===== config.mk =====
export PLATFORM = asap7
export DESIGN_NAME = measure_1qb
export DESIGN_NICKNAME = d
export VERILOG_FILES = /design/src/rtl/qc_pkg.sv /design/src/rtl/lfsr16.sv /design/src/rtl/measure_1qb.sv
export SDC_FILE = /design/constraint.sdc
export NUM_CORES = 2
export LEC_CHECK = 0
export BUFFER_PORTS_ARGS = -buffer_cell BUFx2_ASAP7_75t_R
export CORE_UTILIZATION = 40
export CORNER = BC
export CTS_CLUSTER_DIAMETER = 30
export DETAILED_ROUTE_END_ITERATION = 8
export GPL_ROUTABILITY_DRIVEN = 0
export PLACE_DENSITY = 0.62
export REMOVE_ABC_BUFFERS = 1
export SLEW_MARGIN = 20
export SYNTH_ARGS = -nofsm -noshare
export SYNTH_HDL_FRONTEND = slang
export SYNTH_SLANG_ARGS = --single-unit
export TNS_END_PERCENT = 30

===== constraint.sdc =====
# times in ps, capacitances in fF
create_clock -name clk -period 1920 [get_ports clk]
set_clock_uncertainty 5 [all_clocks]
set_input_delay 384 -clock clk [delete_from_list [all_inputs] [get_ports clk]]
set_output_delay 384 -clock clk [all_outputs]
set_load 0.5 [all_outputs]

===== src/rtl/qc_pkg.sv =====
// Shared definitions for the quantum-circuit datapath blocks:
// fixed-point helpers, LFSR constants and the measurement FSM states.
package qc_pkg;

    // Sign-magnitude word of width n: fraction bits below the sign bit.
    function automatic int unsigned frac_bits(input int unsigned n);
        return n - 1;
    endfunction

    function automatic int unsigned sign_bit(input int unsigned n);
        return n - 1;
    endfunction

    // x^16 + x^14 + x^13 + x^11 + 1 in right-shifting Fibonacci form:
    // feedback is the XOR of state bits 0, 2, 3 and 5, entering at bit 15.
    localparam logic [15:0] LFSR_TAPS     = 16'h002D;
    localparam logic [15:0] LFSR_NZ_SEED  = 16'h0001;

    typedef enum logic [1:0] {
        IDLE,
        SQUARE,
        SAMPLE,
        DONE
    } state_t;

endpackage


===== src/rtl/lfsr16.sv =====
// 16-bit Fibonacci LFSR; loads seed on reset and steps only when enabled.
module lfsr16
    import qc_pkg::*;
(
    input  logic        clk,
    input  logic        rst_n,
    input  logic        en,
    input  logic [15:0] seed,
    output logic [15:0] state
);

    logic fb;

    assign fb = ^(state & LFSR_TAPS);

    // State register: an all-zero seed would lock up, so substitute 1.
    always_ff @(posedge clk or negedge rst_n) begin
        if (!rst_n) begin
            state <= (seed == '0) ? LFSR_NZ_SEED : seed;
        end else if (en) begin
            state <= {fb, state[15:1]};
        end
    end

endmodule


===== src/rtl/measure_1qb.sv =====
// Single-qubit measurement: squares the amplitudes into basis probabilities,
// then runs num_shots Bernoulli trials against p1 and reports outcome counts.
module measure_1qb
    import qc_pkg::*;
#(
    parameter int          N       = 16,
    parameter int          SHOTS_W = 16,
    parameter logic [15:0] SEED    = 16'hACE1
) (
    input  logic               clk,
    input  logic               rst_n,
    input  logic               in_valid,
    output logic               in_ready,
    input  logic [N-1:0]       state_vec [4],
    input  logic [SHOTS_W-1:0] num_shots,
    output logic               out_valid,
    input  logic               out_ready,
    output logic [N-1:0]       prob0,
    output logic [N-1:0]       prob1,
    output logic [SHOTS_W-1:0] count0,
    output logic [SHOTS_W-1:0] count1
);

    localparam int unsigned FB    = frac_bits(N);
    localparam int unsigned SB    = sign_bit(N);
    localparam logic [N-1:0] P_MAX = ~(N'(1) << SB);

    state_t               state_q, state_d;
    logic [N-1:0]         vec_q [4];
    logic [SHOTS_W-1:0]   shots_q;
    logic [SHOTS_W-1:0]   shot_cnt;
    logic [15:0]          lfsr_state;

    logic [FB-1:0]        mag  [4];
    logic [2*FB-1:0]      prod [4];
    logic [FB-1:0]        sq   [4];
    logic [N-1:0]         sum0, sum1, p0_sat, p1_sat;
    logic [FB-1:0]        r;
    logic                 shot_one;
    logic                 last_shot;

    lfsr16 u_lfsr (
        .clk   (clk),
        .rst_n (rst_n),
        .en    (state_q == SAMPLE),
        .seed  (SEED),
        .state (lfsr_state)
    );

    // Magnitude squares (sign dropped, so -0 squares to 0) and saturated sums.
    always_comb begin
        for (int unsigned i = 0; i < 4; i++) begin
            mag[i]  = FB'(vec_q[i]);
            prod[i] = {{FB{1'b0}}, mag[i]} * {{FB{1'b0}}, mag[i]};
            sq[i]   = FB'(prod[i] >> FB);
        end
        sum0   = {1'b0, sq[0]} + {1'b0, sq[1]};
        sum1   = {1'b0, sq[2]} + {1'b0, sq[3]};
        p0_sat = (sum0 > P_MAX) ? P_MAX : sum0;
        p1_sat = (sum1 > P_MAX) ? P_MAX : sum1;
    end

    // Shot decision: a saturated p1 always yields 1, otherwise compare r < p1.
    always_comb begin
        r         = FB'(lfsr_state >> (16 - FB));
        shot_one  = ({1'b0, r} < prob1) || (prob1 == P_MAX);
        last_shot = (shot_cnt == shots_q - SHOTS_W'(1));
    end

    // FSM state register.
    always_ff @(posedge clk or negedge rst_n) begin
        if (!rst_n) begin
            state_q <= IDLE;
        end else begin
            state_q <= state_d;
        end
    end

    // Next-state and handshake outputs.
    always_comb begin
        state_d   = state_q;
        in_ready  = 1'b0;
        out_valid = 1'b0;
        case (state_q)
            IDLE: begin
                in_ready = 1'b1;
                if (in_valid) state_d = SQUARE;
            end
            SQUARE: state_d = (shots_q == '0) ? DONE : SAMPLE;
            SAMPLE: if (last_shot) state_d = DONE;
            DONE: begin
                out_valid = 1'b1;
                if (out_ready) state_d = IDLE;
            end
            default: state_d = IDLE;
        endcase
    end

    // Datapath: job capture, probability registers and outcome counters.
    always_ff @(posedge clk or negedge rst_n) begin
        if (!rst_n) begin
            vec_q    <= '{default: '0};
            shots_q  <= '0;
            shot_cnt <= '0;
            prob0    <= '0;
            prob1    <= '0;
            count0   <= '0;
            count1   <= '0;
        end else begin
            case (state_q)
                IDLE: begin
                    if (in_valid) begin
                        vec_q   <= state_vec;
                        shots_q <= num_shots;
                    end
                end
                SQUARE: begin
                    prob0    <= p0_sat;
                    prob1    <= p1_sat;
                    count0   <= '0;
                    count1   <= '0;
                    shot_cnt <= '0;
                end
                SAMPLE: begin
                    shot_cnt <= shot_cnt + SHOTS_W'(1);
                    if (shot_one) count1 <= count1 + SHOTS_W'(1);
                    else          count0 <= count0 + SHOTS_W'(1);
                end
                default: ;
            endcase
        end
    end

endmodule


===== asap7_excerpts/config.mk =====
# Some lines of asap7/config.mk
# The design's config.mk overrides what is set with ?=.
export DONT_USE_CELLS          = *x1p*_ASAP7* *xp*_ASAP7*
export DONT_USE_CELLS          += SDF* ICG*
export MIN_ROUTING_LAYER       ?= M2
export MIN_CLK_ROUTING_LAYER   ?= M4
export MAX_ROUTING_LAYER       ?= M7

===== asap7_excerpts/tech.lef =====
# Some lines of asap7/lef/asap7_tech_1x_201209.lef
LAYER M1
  TYPE ROUTING ;
  DIRECTION VERTICAL ;
  PITCH 0.036 ;
  WIDTH 0.018 ;
END M1
LAYER M2
  TYPE ROUTING ;
  DIRECTION HORIZONTAL ;
  WIDTH 0.018 ;
  PITCH 0.045 0.036 ;
END M2
LAYER M3
  TYPE ROUTING ;
  DIRECTION VERTICAL ;
  PITCH 0.036 ;
  WIDTH 0.018 ;
END M3
LAYER M4
  TYPE ROUTING ;
  DIRECTION HORIZONTAL ;
  PITCH 0.048 ;
  WIDTH 0.024 ;
END M4
LAYER M5
  TYPE ROUTING ;
  DIRECTION VERTICAL ;
  PITCH 0.048 ;
  WIDTH 0.024 ;
END M5
LAYER M6
  TYPE ROUTING ;
  DIRECTION HORIZONTAL ;
  PITCH 0.064 ;
  WIDTH 0.032 ;
END M6
LAYER M7
  TYPE ROUTING ;
  DIRECTION VERTICAL ;
  PITCH 0.064 ;
  WIDTH 0.032 ;
  TYPE ROUTING ;
  DIRECTION VERTICAL ;
END M7
# Some lines of asap7/lef/asap7sc7p5t_28_R_1x_220121a.lef
SITE asap7sc7p5t
  CLASS CORE ;
  SIZE 0.054 BY 0.270 ;
END asap7sc7p5t

===== asap7_excerpts/setRC.tcl =====
# Some lines of asap7/setRC.tcl
# kohm/um and fF/um, for estimates until the routed wires are extracted.
set_layer_rc -layer M2 -resistance 4.62311E-02 -capacitance 1.84542E-01
set_layer_rc -layer M3 -resistance 3.63251E-02 -capacitance 1.53955E-01
set_layer_rc -layer M4 -resistance 2.03083E-02 -capacitance 1.89434E-01
set_layer_rc -layer M5 -resistance 1.93005E-02 -capacitance 1.71593E-01
set_layer_rc -layer M6 -resistance 1.18619E-02 -capacitance 1.76146E-01
set_layer_rc -layer M7 -resistance 1.25311E-02 -capacitance 1.47030E-01
set_wire_rc -signal -resistance 3.23151E-02 -capacitance 1.73323E-01
set_wire_rc -clock -resistance 5.13971E-02 -capacitance 1.44549E-01

===== asap7_excerpts/cells.lib =====
/* Excerpt of the cell library that the flow read, with its values unchanged. Cells: for some kinds
   of gate, the type with the most total area after synthesis. Some cells of the worst setup path
   after layout are included. Some of that path's arcs have their delay table, in full. Of an arc's
   conditions, only those that set its delay on the path are kept. Further tables are examples, with
   their first few index points only. All files have the units and conditions of the first. Other
   cells, attributes and tables are omitted. */
/* asap7/lib/NLDM/asap7sc7p5t_SIMPLE_RVT_FF_nldm_211120.lib.gz */
library (asap7sc7p5t_SIMPLE_RVT_FF_nldm_250407) {
  delay_model : table_lookup;
  capacitive_load_unit (1,ff);
  leakage_power_unit : "1pW";
  time_unit : "1ps";
  voltage_unit : "1V";
  input_threshold_pct_fall : 50;
  input_threshold_pct_rise : 50;
  nom_temperature : 0;
  nom_voltage : 0.77;
  output_threshold_pct_fall : 50;
  output_threshold_pct_rise : 50;
  slew_lower_threshold_pct_fall : 10;
  slew_lower_threshold_pct_rise : 10;
  slew_upper_threshold_pct_fall : 90;
  slew_upper_threshold_pct_rise : 90;
  operating_conditions (FF_0.77_0) {
    process : 1;
    temperature : 0;
    voltage : 0.77;
  }
  lu_table_template (delay_template_7x7) {
    variable_1 : input_net_transition;
    variable_2 : total_output_net_capacitance;
  }
  power_lut_template (power_template_7x7) {
    variable_1 : input_transition_time;
    variable_2 : total_output_net_capacitance;
  }
  cell (FAx1_ASAP7_75t_R) {
    area : 0.20412;
    cell_leakage_power : 145.43;
    leakage_power () {
      value : 145.43;
    }
    pin (CON) {
      direction : output;
      function : "(!A * !B) + (!A * !CI) + (!B * !CI)";
      internal_power () {
        related_pin : "CI";
        rise_power (power_template_7x7) {
          index_1 ("5, 10, 20");
          index_2 ("0.72, 1.44, 2.88");
          values ( \
            "0.563796, 0.567679, 0.570539", \
            "0.555499, 0.561588, 0.566847", \
            "0.542444, 0.551325, 0.55994" \
          );
        }
      }
    }
    pin (SN) {
      direction : output;
      function : "(A * B * !CI) + (A * !B * CI) + (!A * B * CI) + (!A * !B * !CI)";
    }
    pin (A) {
      direction : input;
      capacitance : 2.04328;
      rise_capacitance : 2.04328;
      fall_capacitance : 2.0414;
    }
    pin (B) {
      direction : input;
      capacitance : 2.24198;
      rise_capacitance : 2.23871;
      fall_capacitance : 2.24198;
    }
    pin (CI) {
      direction : input;
      capacitance : 1.65129;
      rise_capacitance : 1.64904;
      fall_capacitance : 1.65129;
    }
  }
  cell (MAJx2_ASAP7_75t_R) {
    area : 0.13122;
    pin (Y) {
      direction : output;
      function : "(A * B) + (A * C) + (B * C)";
      timing () {
        related_pin : "A";
        timing_sense : positive_unate;
        timing_type : combinational;
        when : "(B * !C)";
        cell_fall (delay_template_7x7) {
          index_1 ("5, 10, 20, 40, 80, 160, 320");
          index_2 ("1.44, 2.88, 5.76, 11.52, 23.04, 46.08, 92.16");
          values ( \
            "18.768, 21.3224, 25.5238, 32.8546, 46.5503, 73.4063, 126.915", \
            "20.2179, 22.7598, 26.9633, 34.3086, 48.008, 74.8704, 128.399", \
            "23.2714, 25.7979, 30.0057, 37.354, 51.0568, 77.9251, 131.457", \
            "28.4215, 31.0341, 35.2946, 42.7146, 56.4508, 83.3088, 136.863", \
            "35.6157, 38.3269, 42.6991, 50.2154, 64.1117, 91.0343, 144.561", \
            "45.7707, 48.8351, 53.471, 61.0137, 74.8611, 101.799, 155.484", \
            "60.4572, 63.8265, 68.9357, 76.9184, 90.926, 117.731, 171.3" \
          );
        }
      }
    }
    pin (A) {
      direction : input;
      capacitance : 0.660089;
      rise_capacitance : 0.660089;
      fall_capacitance : 0.659783;
    }
    pin (B) {
      direction : input;
      capacitance : 1.2507;
      rise_capacitance : 1.23965;
      fall_capacitance : 1.2507;
    }
    pin (C) {
      direction : input;
      capacitance : 1.07706;
      rise_capacitance : 1.07451;
      fall_capacitance : 1.07706;
    }
  }
  cell (NOR2x1_ASAP7_75t_R) {
    area : 0.08748;
    cell_leakage_power : 45.8729;
    leakage_power () {
      value : 45.8729;
    }
    pin (Y) {
      direction : output;
      function : "(!A * !B)";
    }
    pin (A) {
      direction : input;
      capacitance : 1.08944;
      rise_capacitance : 1.05275;
      fall_capacitance : 1.08944;
    }
    pin (B) {
      direction : input;
      capacitance : 1.10419;
      rise_capacitance : 1.10419;
      fall_capacitance : 1.10223;
    }
  }
  cell (OR2x2_ASAP7_75t_R) {
    area : 0.08748;
    pin (Y) {
      direction : output;
      function : "(A) + (B)";
      timing () {
        related_pin : "A";
        timing_sense : positive_unate;
        timing_type : combinational;
        cell_rise (delay_template_7x7) {
          index_1 ("5, 10, 20, 40, 80, 160, 320");
          index_2 ("1.44, 2.88, 5.76, 11.52, 23.04, 46.08, 92.16");
          values ( \
            "14.2837, 16.639, 20.7911, 28.583, 43.8749, 74.3142, 135.1", \
            "15.8444, 18.1936, 22.3534, 30.1464, 45.4442, 75.8885, 136.702", \
            "18.7859, 21.135, 25.2838, 33.0865, 48.3815, 78.8298, 139.64", \
            "23.0483, 25.4439, 29.649, 37.4877, 52.8024, 83.2469, 144.054", \
            "28.7377, 31.2608, 35.5156, 43.3421, 58.6588, 89.1381, 149.949", \
            "36.1603, 38.9041, 43.3287, 51.2177, 66.4324, 96.8967, 157.765", \
            "45.8217, 48.9425, 53.7418, 61.7519, 76.9515, 107.409, 168.211" \
          );
        }
      }
    }
    pin (A) {
      direction : input;
      capacitance : 0.574119;
      rise_capacitance : 0.561511;
      fall_capacitance : 0.574119;
    }
    pin (B) {
      direction : input;
      capacitance : 0.572042;
      rise_capacitance : 0.572042;
      fall_capacitance : 0.571471;
    }
  }
  cell (XNOR2x2_ASAP7_75t_R) {
    area : 0.16038;
    cell_leakage_power : 154.365;
    leakage_power () {
      value : 154.365;
    }
    pin (Y) {
      direction : output;
      function : "(A * B) + (!A * !B)";
    }
    pin (A) {
      direction : input;
      capacitance : 1.08224;
      rise_capacitance : 1.07583;
      fall_capacitance : 1.08224;
    }
    pin (B) {
      direction : input;
      capacitance : 1.01434;
      rise_capacitance : 1.01434;
      fall_capacitance : 0.918217;
    }
  }
}
/* asap7/lib/NLDM/asap7sc7p5t_SEQ_RVT_FF_nldm_220123.lib */
library (asap7sc7p5t_SEQ_RVT_FF_nldm_220123) {
  lu_table_template (delay_template_7x7) {
    variable_1 : input_net_transition;
    variable_2 : total_output_net_capacitance;
  }
  cell (DFFASRHQNx1_ASAP7_75t_R) {
    area : 0.37908;
    leakage_power () {
      value : 190.671;
    }
    pin (QN) {
      direction : output;
      function : "IQN";
      timing () {
        related_pin : "CLK";
        timing_sense : non_unate;
        timing_type : rising_edge;
        cell_fall (delay_template_7x7) {
          index_1 ("5, 10, 20, 40, 80, 160, 320");
          index_2 ("0.72, 1.44, 2.88, 5.76, 11.52, 23.04, 46.08");
          values ( \
            "36.5224, 40.4407, 46.7566, 56.3899, 71.9257, 99.6584, 153.253", \
            "38.0546, 41.9779, 48.2945, 57.9249, 73.4601, 101.169, 154.744", \
            "40.8568, 44.7739, 51.0991, 60.73, 76.2625, 103.966, 157.508", \
            "45.0069, 48.9207, 55.2367, 64.8754, 80.4174, 108.155, 161.747", \
            "50.5199, 54.4289, 60.7485, 70.3828, 85.9414, 113.695, 167.257", \
            "57.7569, 61.6462, 67.9493, 77.5765, 93.1119, 120.851, 174.49", \
            "66.8251, 70.6945, 76.9778, 86.5942, 102.135, 129.85, 183.41" \
          );
        }
      }
    }
    pin (CLK) {
      direction : input;
      capacitance : 0.503152;
      rise_capacitance : 0.503152;
      fall_capacitance : 0.502958;
    }
    pin (D) {
      direction : input;
      capacitance : 0.623429;
      rise_capacitance : 0.623429;
      fall_capacitance : 0.620511;
    }
    pin (RESETN) {
      direction : input;
      capacitance : 0.802909;
      rise_capacitance : 0.802909;
      fall_capacitance : 0.800303;
    }
    pin (SETN) {
      direction : input;
      capacitance : 1.16446;
      rise_capacitance : 1.16211;
      fall_capacitance : 1.16446;
    }
    ff (IQN,IQNN) {
      clear : "!SETN";
      clocked_on : "CLK";
      next_state : "!D";
      preset : "!RESETN";
    }
  }
}

# Word level (Yosys, flattened, before mapping)
# Index checks and enable logic that the tools add are counted.
# totals
input_bits	84
register_bits	174
output_inout_bits	66
wordCells	58
# op_classes
order_cmp	3
n_mul	4
n_eq_ne	10
mux	14
n_reduce_logical	9
n_addsub	6
# ops
operator	count
15-bit by 15-bit multiplier with 30-bit output	4
16-bit case mux with 2 select lines	3
16-bit 2-to-1 mux	4
16-bit by 1-bit adder with 16-bit output (second input constant)	3
15-bit by 15-bit adder with 16-bit output	2
16-bit by 15-bit > comparator with 1-bit output (second input constant)	2
16-bit by 15-bit == test with 1-bit output (second input constant)	1
16-bit == test	1
16-bit logical NOT	1
15-bit by 16-bit less-than comparator with 1-bit output	1
16-bit parity	1
16-bit by 1-bit subtractor with 16-bit output (second input constant)	1
2-bit != test (second input constant)	5
2-bit case mux with 4 select lines	1
2-bit 2-to-1 mux	3
2-bit AND reduction	3
2-bit == test (second input constant)	2
1-bit 2-to-1 mux	3
3-bit AND reduction	1
2-bit by 1-bit == test with 1-bit output (second input constant)	1
2-bit logical NOT	1
2-bit nonzero test	1
1-bit logical OR	1

# Depth between registers and ports, before layout
# depth
ltp_word	4
mapped_depth	36
depth_no_buf	32

# Least setup slack after synthesis
# OpenSTA, ideal clock, no wires.
# synth_timing
kind	register to register
start	reg vec_q, in the netlist mag[27]
end	reg prob1[11]
path_stages_with_launch	34
path_buffers	4
path_slack_ps	1056.0
t_required_ps	1899.4
arrival_time_ps	843.4
setup_ps	15.6
period_less_slack_ps	864.0
cell_sequence	DFFASRHQNx1 BUFx2 BUFx2 BUFx2 OR2x2 FAx1 FAx1 INVx1 FAx1 INVx1 FAx1 INVx1 FAx1 INVx1 FAx1 XNOR2x2 OR3x1 AO21x1 AND3x1 XNOR2x2 OR2x2 FAx1 INVx1 FAx1 INVx1 MAJx2 OR4x1 AND5x1 AOI221x1 OR2x2 AO21x1 AOI21x1 BUFx2 AOI22x1
# synth_via
elab_chain_len	4
# synth_lines
element	line_no	source
start, declared	measure_1qb.sv:29	logic [N-1:0] vec_q [4];
start signal, assigned	measure_1qb.sv:113	vec_q <= state_vec;
15-bit by 15-bit multiplier with 30-bit output *	measure_1qb.sv:54	prod[i] = {{FB{1'b0}}, mag[i]} * {{FB{1'b0}}, mag[i]};
15-bit by 15-bit adder with 16-bit output *	measure_1qb.sv:58	sum1 = {1'b0, sq[2]} + {1'b0, sq[3]};
16-bit by 15-bit > comparator with 1-bit output	measure_1qb.sv:60	p1_sat = (sum1 > P_MAX) ? P_MAX : sum1;
16-bit 2-to-1 mux *	measure_1qb.sv:60	
end signal, assigned	measure_1qb.sv:119	prob1 <= p1_sat;
end, declared	measure_1qb.sv:19	output logic [N-1:0] prob1,
# Every way passes the cells marked *; elsewhere a longest branch is shown, timed or not.
# A chain may end at the register's enable or synchronous reset.

# Worst setup path after layout
# layout_timing
start	reg vec_q, in the netlist mag[21]
end	reg prob1[6]
# Same word-level chain as after synthesis.

# Use of the excerpt's cells after synthesis
# synth_cells_by_type
cell_type	count	area_um2
FAx1	370	75.524
XNOR2x2	422	67.680
DFFASRHQNx1	172	65.202
NOR2x1	503	44.002
MAJx2	191	25.063
OR2x2	163	14.259
other types (40)	2277	194.716
total	4098	486.447

# Cell delays on the worst setup path of the routed design
# Loads are pin plus wire capacitance. Wire resistance can move a delay away from a plain table lookup.
# layout_path_start
kind	register to register
launch_clk_at_ps	66.0
# layout_path_arcs
cell_type	pins	edge_in_out	input_wire_delay_ps	in_slew_ps	fanout	load_fF	cell_delay_ps
DFFASRHQNx1	CLK -> QN	rise -> fall	0.0	12.6	23	28.07	108.0
OR2x2	B -> Y	fall -> fall	6.8	160.2	2	3.33	44.1
FAx1	CI -> SN	fall -> fall	0.3	16.7	2	3.82	67.9
FAx1	CI -> SN	fall -> fall	0.3	78.6	1	0.80	44.3
INVx1	A -> Y	fall -> rise	0.1	32.0	1	2.07	16.2
FAx1	A -> SN	rise -> fall	0.1	20.5	1	0.75	30.9
INVx1	A -> Y	fall -> rise	0.1	21.1	1	2.06	13.7
FAx1	A -> SN	rise -> rise	0.0	17.5	1	0.72	27.9
INVx1	A -> Y	rise -> fall	0.1	25.7	1	2.32	13.7
FAx1	B -> CON	fall -> rise	0.1	17.7	2	2.26	26.6
FAx1	CON -> SN	rise -> fall	0.0	40.9	1	0.75	14.1
INVx1	A -> Y	fall -> rise	0.1	20.9	1	2.06	13.7
(+8 left out)	--	--	--	--	--	--	--
FAx1	A -> CON	fall -> rise	0.0	9.6	1	0.75	15.4
INVx1	A -> Y	rise -> fall	0.0	25.0	2	2.79	15.1
FAx1	A -> CON	fall -> rise	0.1	19.4	2	1.92	24.0
INVx1	A -> Y	rise -> fall	0.1	38.8	1	0.68	9.0
MAJx2	A -> Y	fall -> fall	0.0	11.2	3	2.16	21.8
OR4x1	D -> Y	fall -> fall	0.2	10.9	1	0.63	26.0
AND5x1	D -> Y	fall -> fall	0.0	9.4	3	4.37	25.9
AOI221x1	A1 -> Y	fall -> rise	1.2	26.3	1	0.70	13.4
OR2x2	A -> Y	rise -> rise	0.1	14.7	3	2.83	19.4
AO21x1	A1 -> Y	rise -> rise	0.3	12.1	3	3.43	21.1
AOI21x1	A1 -> Y	rise -> fall	0.5	23.9	10	13.73	36.9
AOI22x1	B1 -> Y	fall -> rise	3.2	70.0	1	0.75	19.2
# layout_capture
arrival_time_ps	984.1
t_required_ps	1961.9
path_slack_ps	977.8

==> impl_metrics.json <==
{
  "status": "finished, final reports clean",
  "fill_cells": 6272,
  "hold_depth": 1,
  "switching_share_pct": 31.7,
  "syn-cell-area_um2": 486,
  "min_period_over_period_pct": 49.1,
  "worstPathRequired_ps": 1962,
  "mostFrequentLayoutCell": "INVx1",
  "cts_tree": "done",
  "nets": 4722,
  "final_cell_mix": "INVx1 (759), NOR2x1 (503), XNOR2x2 (422), FAx1 (370), AO21x1 (252)",
  "yosys_warnings": 1,
  "worst_pin_slew_ps": 231,
  "top_layer_used": "M5",
  "wl_m2_mm": 3.94,
  "setup_tns_ps": 0,
  "grt_max_degree": 91,
  "clkTransAtPathRegs_ps": 13,
  "regToRegEndpoint": "prob1[6]",
  "die_area_um2": 1360,
  "syn_avg_cell_area_um2": 0.119,
  "finalSetupViolations": 0,
  "ir_worst_vdd_v": 0.000789,
  "async_flop_share_pct": 100,
  "drtIter0Drc": 747,
  "numPortBuffers": 143,
  "fin_ws_ps": 978,
  "max_freq_ghz": 1.06,
  "grt_usage_pct": 8.29,
  "synth_area_leaders": "FAx1 (16%), XNOR2x2 (14%), DFFASRHQNx1 (13%)",
  "hold-path-endpoint": "prob0[6]",
  "synth_top_area_share_pct": 15.5,
  "drc_errors": 0,
  "cts-root-buf": "BUFx8",
  "hold_buffers": 0,
  "hp-class": "reg -> reg",
  "fin_crit_ps": 942,
  "worst-r2r-setup-slack_ps": 978,
  "hold_slack_ps": 33.6,
  "p_sw_w": 0.0000870,
  "ys_types": 46,
  "critPathArrivalTime_ps": 984,
  "hpwl_mm": 7.27,
  "slowest_delay_ps": 108,
  "layout.cells.non_filler": 4602,
  "place_inst": 4570,
  "path_buf_inv": 6,
  "seq_power_share_pct": 34.1,
  "holdCritStartpoint": "prob0[6]",
  "synth_top_area_cell": "FAx1",
  "route.m3.wl_mm": 4.51,
  "vias": 32400,
  "antenna-diode-count": 0,
  "grt_pass1_vias": 30300,
  "wl_m4_um": 581,
  "crit_top_cell": "FAx1",
  "cts_setup_buffers": 0,
  "die_w_um": 36.9,
  "start_kind": "register",
  "ys_seq_elements": 172,
  "cpMaxStageDelayCell": "DFFASRHQNx1",
  "rsz0062_at_grt": "no",
  "p_int_w": 0.000187,
  "coreArea_um2": 1200,
  "grt_pass1_wl_mm": 14.9,
  "cp-end-kind": "register",
  "ys.flop_type": "DFFASRHQNx1",
  "clock_sinks": 172,
  "finalHoldViolations": 0,
  "htree_num_levels": 4,
  "r2r.worst_path.cells": 30,
  "area_delta_synth_final_pct": 5.03,
  "drtAntennaViolNets": 0,
  "netlist_instances": 4098,
  "globalRouteOverflowTotal": 0,
  "power_frac_clock_pct": 62.1,
  "crit_family": "adder cells",
  "ios": 150,
  "layout-drive-gt1-share_pct": 34.2,
  "post_drt_via_cell_ratio": 7.04,
  "critPathMaxFanout": 23,
  "cap_violations": 0,
  "seq_area_frac_synth_pct": 13.4,
  "power_frac_comb_pct": 3.8,
  "pwr_density_cell_nw_per_um2": 537,
  "clk_latency_ps": 71,
  "wirelength_mm": 9.18,
  "rows": 128,
  "start_util_pct": 40.4,
  "timing.rr.start": "mag[21]",
  "firstDrtPassIters": 4,
  "slew_viol_final": 0,
  "fin_util_pct": 42.4,
  "clockBufferDepth": 2,
  "dp_slack_ps": 989,
  "slew_headroom_pct": 27.9,
  "worst-setup-path-type": "reg -> reg",
  "numCtsBuffers": 17,
  "dieHeight_um": 36.9,
  "ctsResizeCount": 0,
  "routedWlPerCell_um": 1.99,
  "leakagePower_nw": 390
}
## routing by layer
layer / vias up / GRT usage, %
M1: 12200 / -
M5: 0 / 1.44
M6: 0 / 0
M2: 18800 / 20.9
M4: 131 / 1.49
M7: - / 0
M3: 1225 / 16.5
## Yosys cell counts (all sizes together) (17+ instances only)
cell type	instances
INV	759
NOR2	503
XNOR2	422
FA	370
AO21	252
MAJ	191
BUF	174
DFFASRHQN	172
OR2	163
XOR2	155
AND2	141
NAND2	113
OR3	112
OA21	102
AND3	79
AOI21	61
OAI21	59
OA211	49
AOI22	37
OR4	32
AOI211	17
OA22	17
## power groups by stage
| stage | combinational [W] | clock [W] | sequential, W |
|---|---|---|---|
| after global placement | 0.0000105 | 0 | 0.0000959 |
| after global routing | 0.0000113 | 0.000180 | 0.0000934 |
| final | 0.0000105 | 0.000170 | 0.0000936 |
| after floorplan | 0.00000343 | 0 | 0.0000958 |
| after detailed placement | 0.0000105 | 0 | 0.0000959 |
| after CTS | 0.0000105 | 0.000176 | 0.0000935 |
## area by class of cell
class	count	area [um^2]	area share, %
sequential	172	65.2	12.8
clock inverter	15	3.91	0.765
tie	174	7.61	1.49
clock buffer	17	5.31	1.04
multi-input combinational	2991	375	73.4
timing repair buffer	153	11.4	2.23
tap	321	9.36	1.83
inverter	759	33.2	6.50
## flip-flops by register name, summed over array words and instances (netlist names), 15 cells and up
register / cells
mag: 60
count1: 16
shots_q: 16
prob1: 15
prob0: 15
u_lfsr.state: 16
count0: 16
shot_cnt: 16
## worst max path at each step
stage,cells after the start,slack [ps],endpoint,from
2_1_floorplan,30,1059,prob1[0],mag[18]
3_3_place_gp,30,990,prob1[6],mag[21]
3_5_place_dp,30,989,prob1[7],mag[18]
4_1_cts,30,973,prob1[7],mag[21]
5_1_grt,30,937,prob1[5],mag[21]
6_report,30,978,prob1[6],mag[21]
## through the flow
step,cell area [um^2],total power [W]
finish,511,0.000274
global route,511,0.000285
CTS,511,0.000280
detailed placement,502,0.000106
global placement,502,0.000106
floorplan,481,0.0000993
## cells by family (layout without fill, tap and decap cells)
kind of cell / Yosys count / after routing / synth area share [%]
AND/OR/NAND/NOR: 1184 / 1184 / 21.7
buffers and inverters: 933 / 944 / 9.53
AO/OA/AOI/OAI: 669 / 669 / 15.6
XOR/XNOR: 577 / 577 / 19.0
adder cells (fa/ha/maj): 561 / 561 / 20.7
flip-flops: 172 / 172 / 13.4
other: 2 / 174 / 0.0180
## worst reg2reg max path, delay by kind of cell, from the launching register on
kind            cells  stage delay [ps]
simple gates        8              215
xor+xnor            2               55
buf+inv             6               82
fa+ha+maj           9              342
compound gates      5              115
flops               1              108
(Power assumes the default switching activity.)
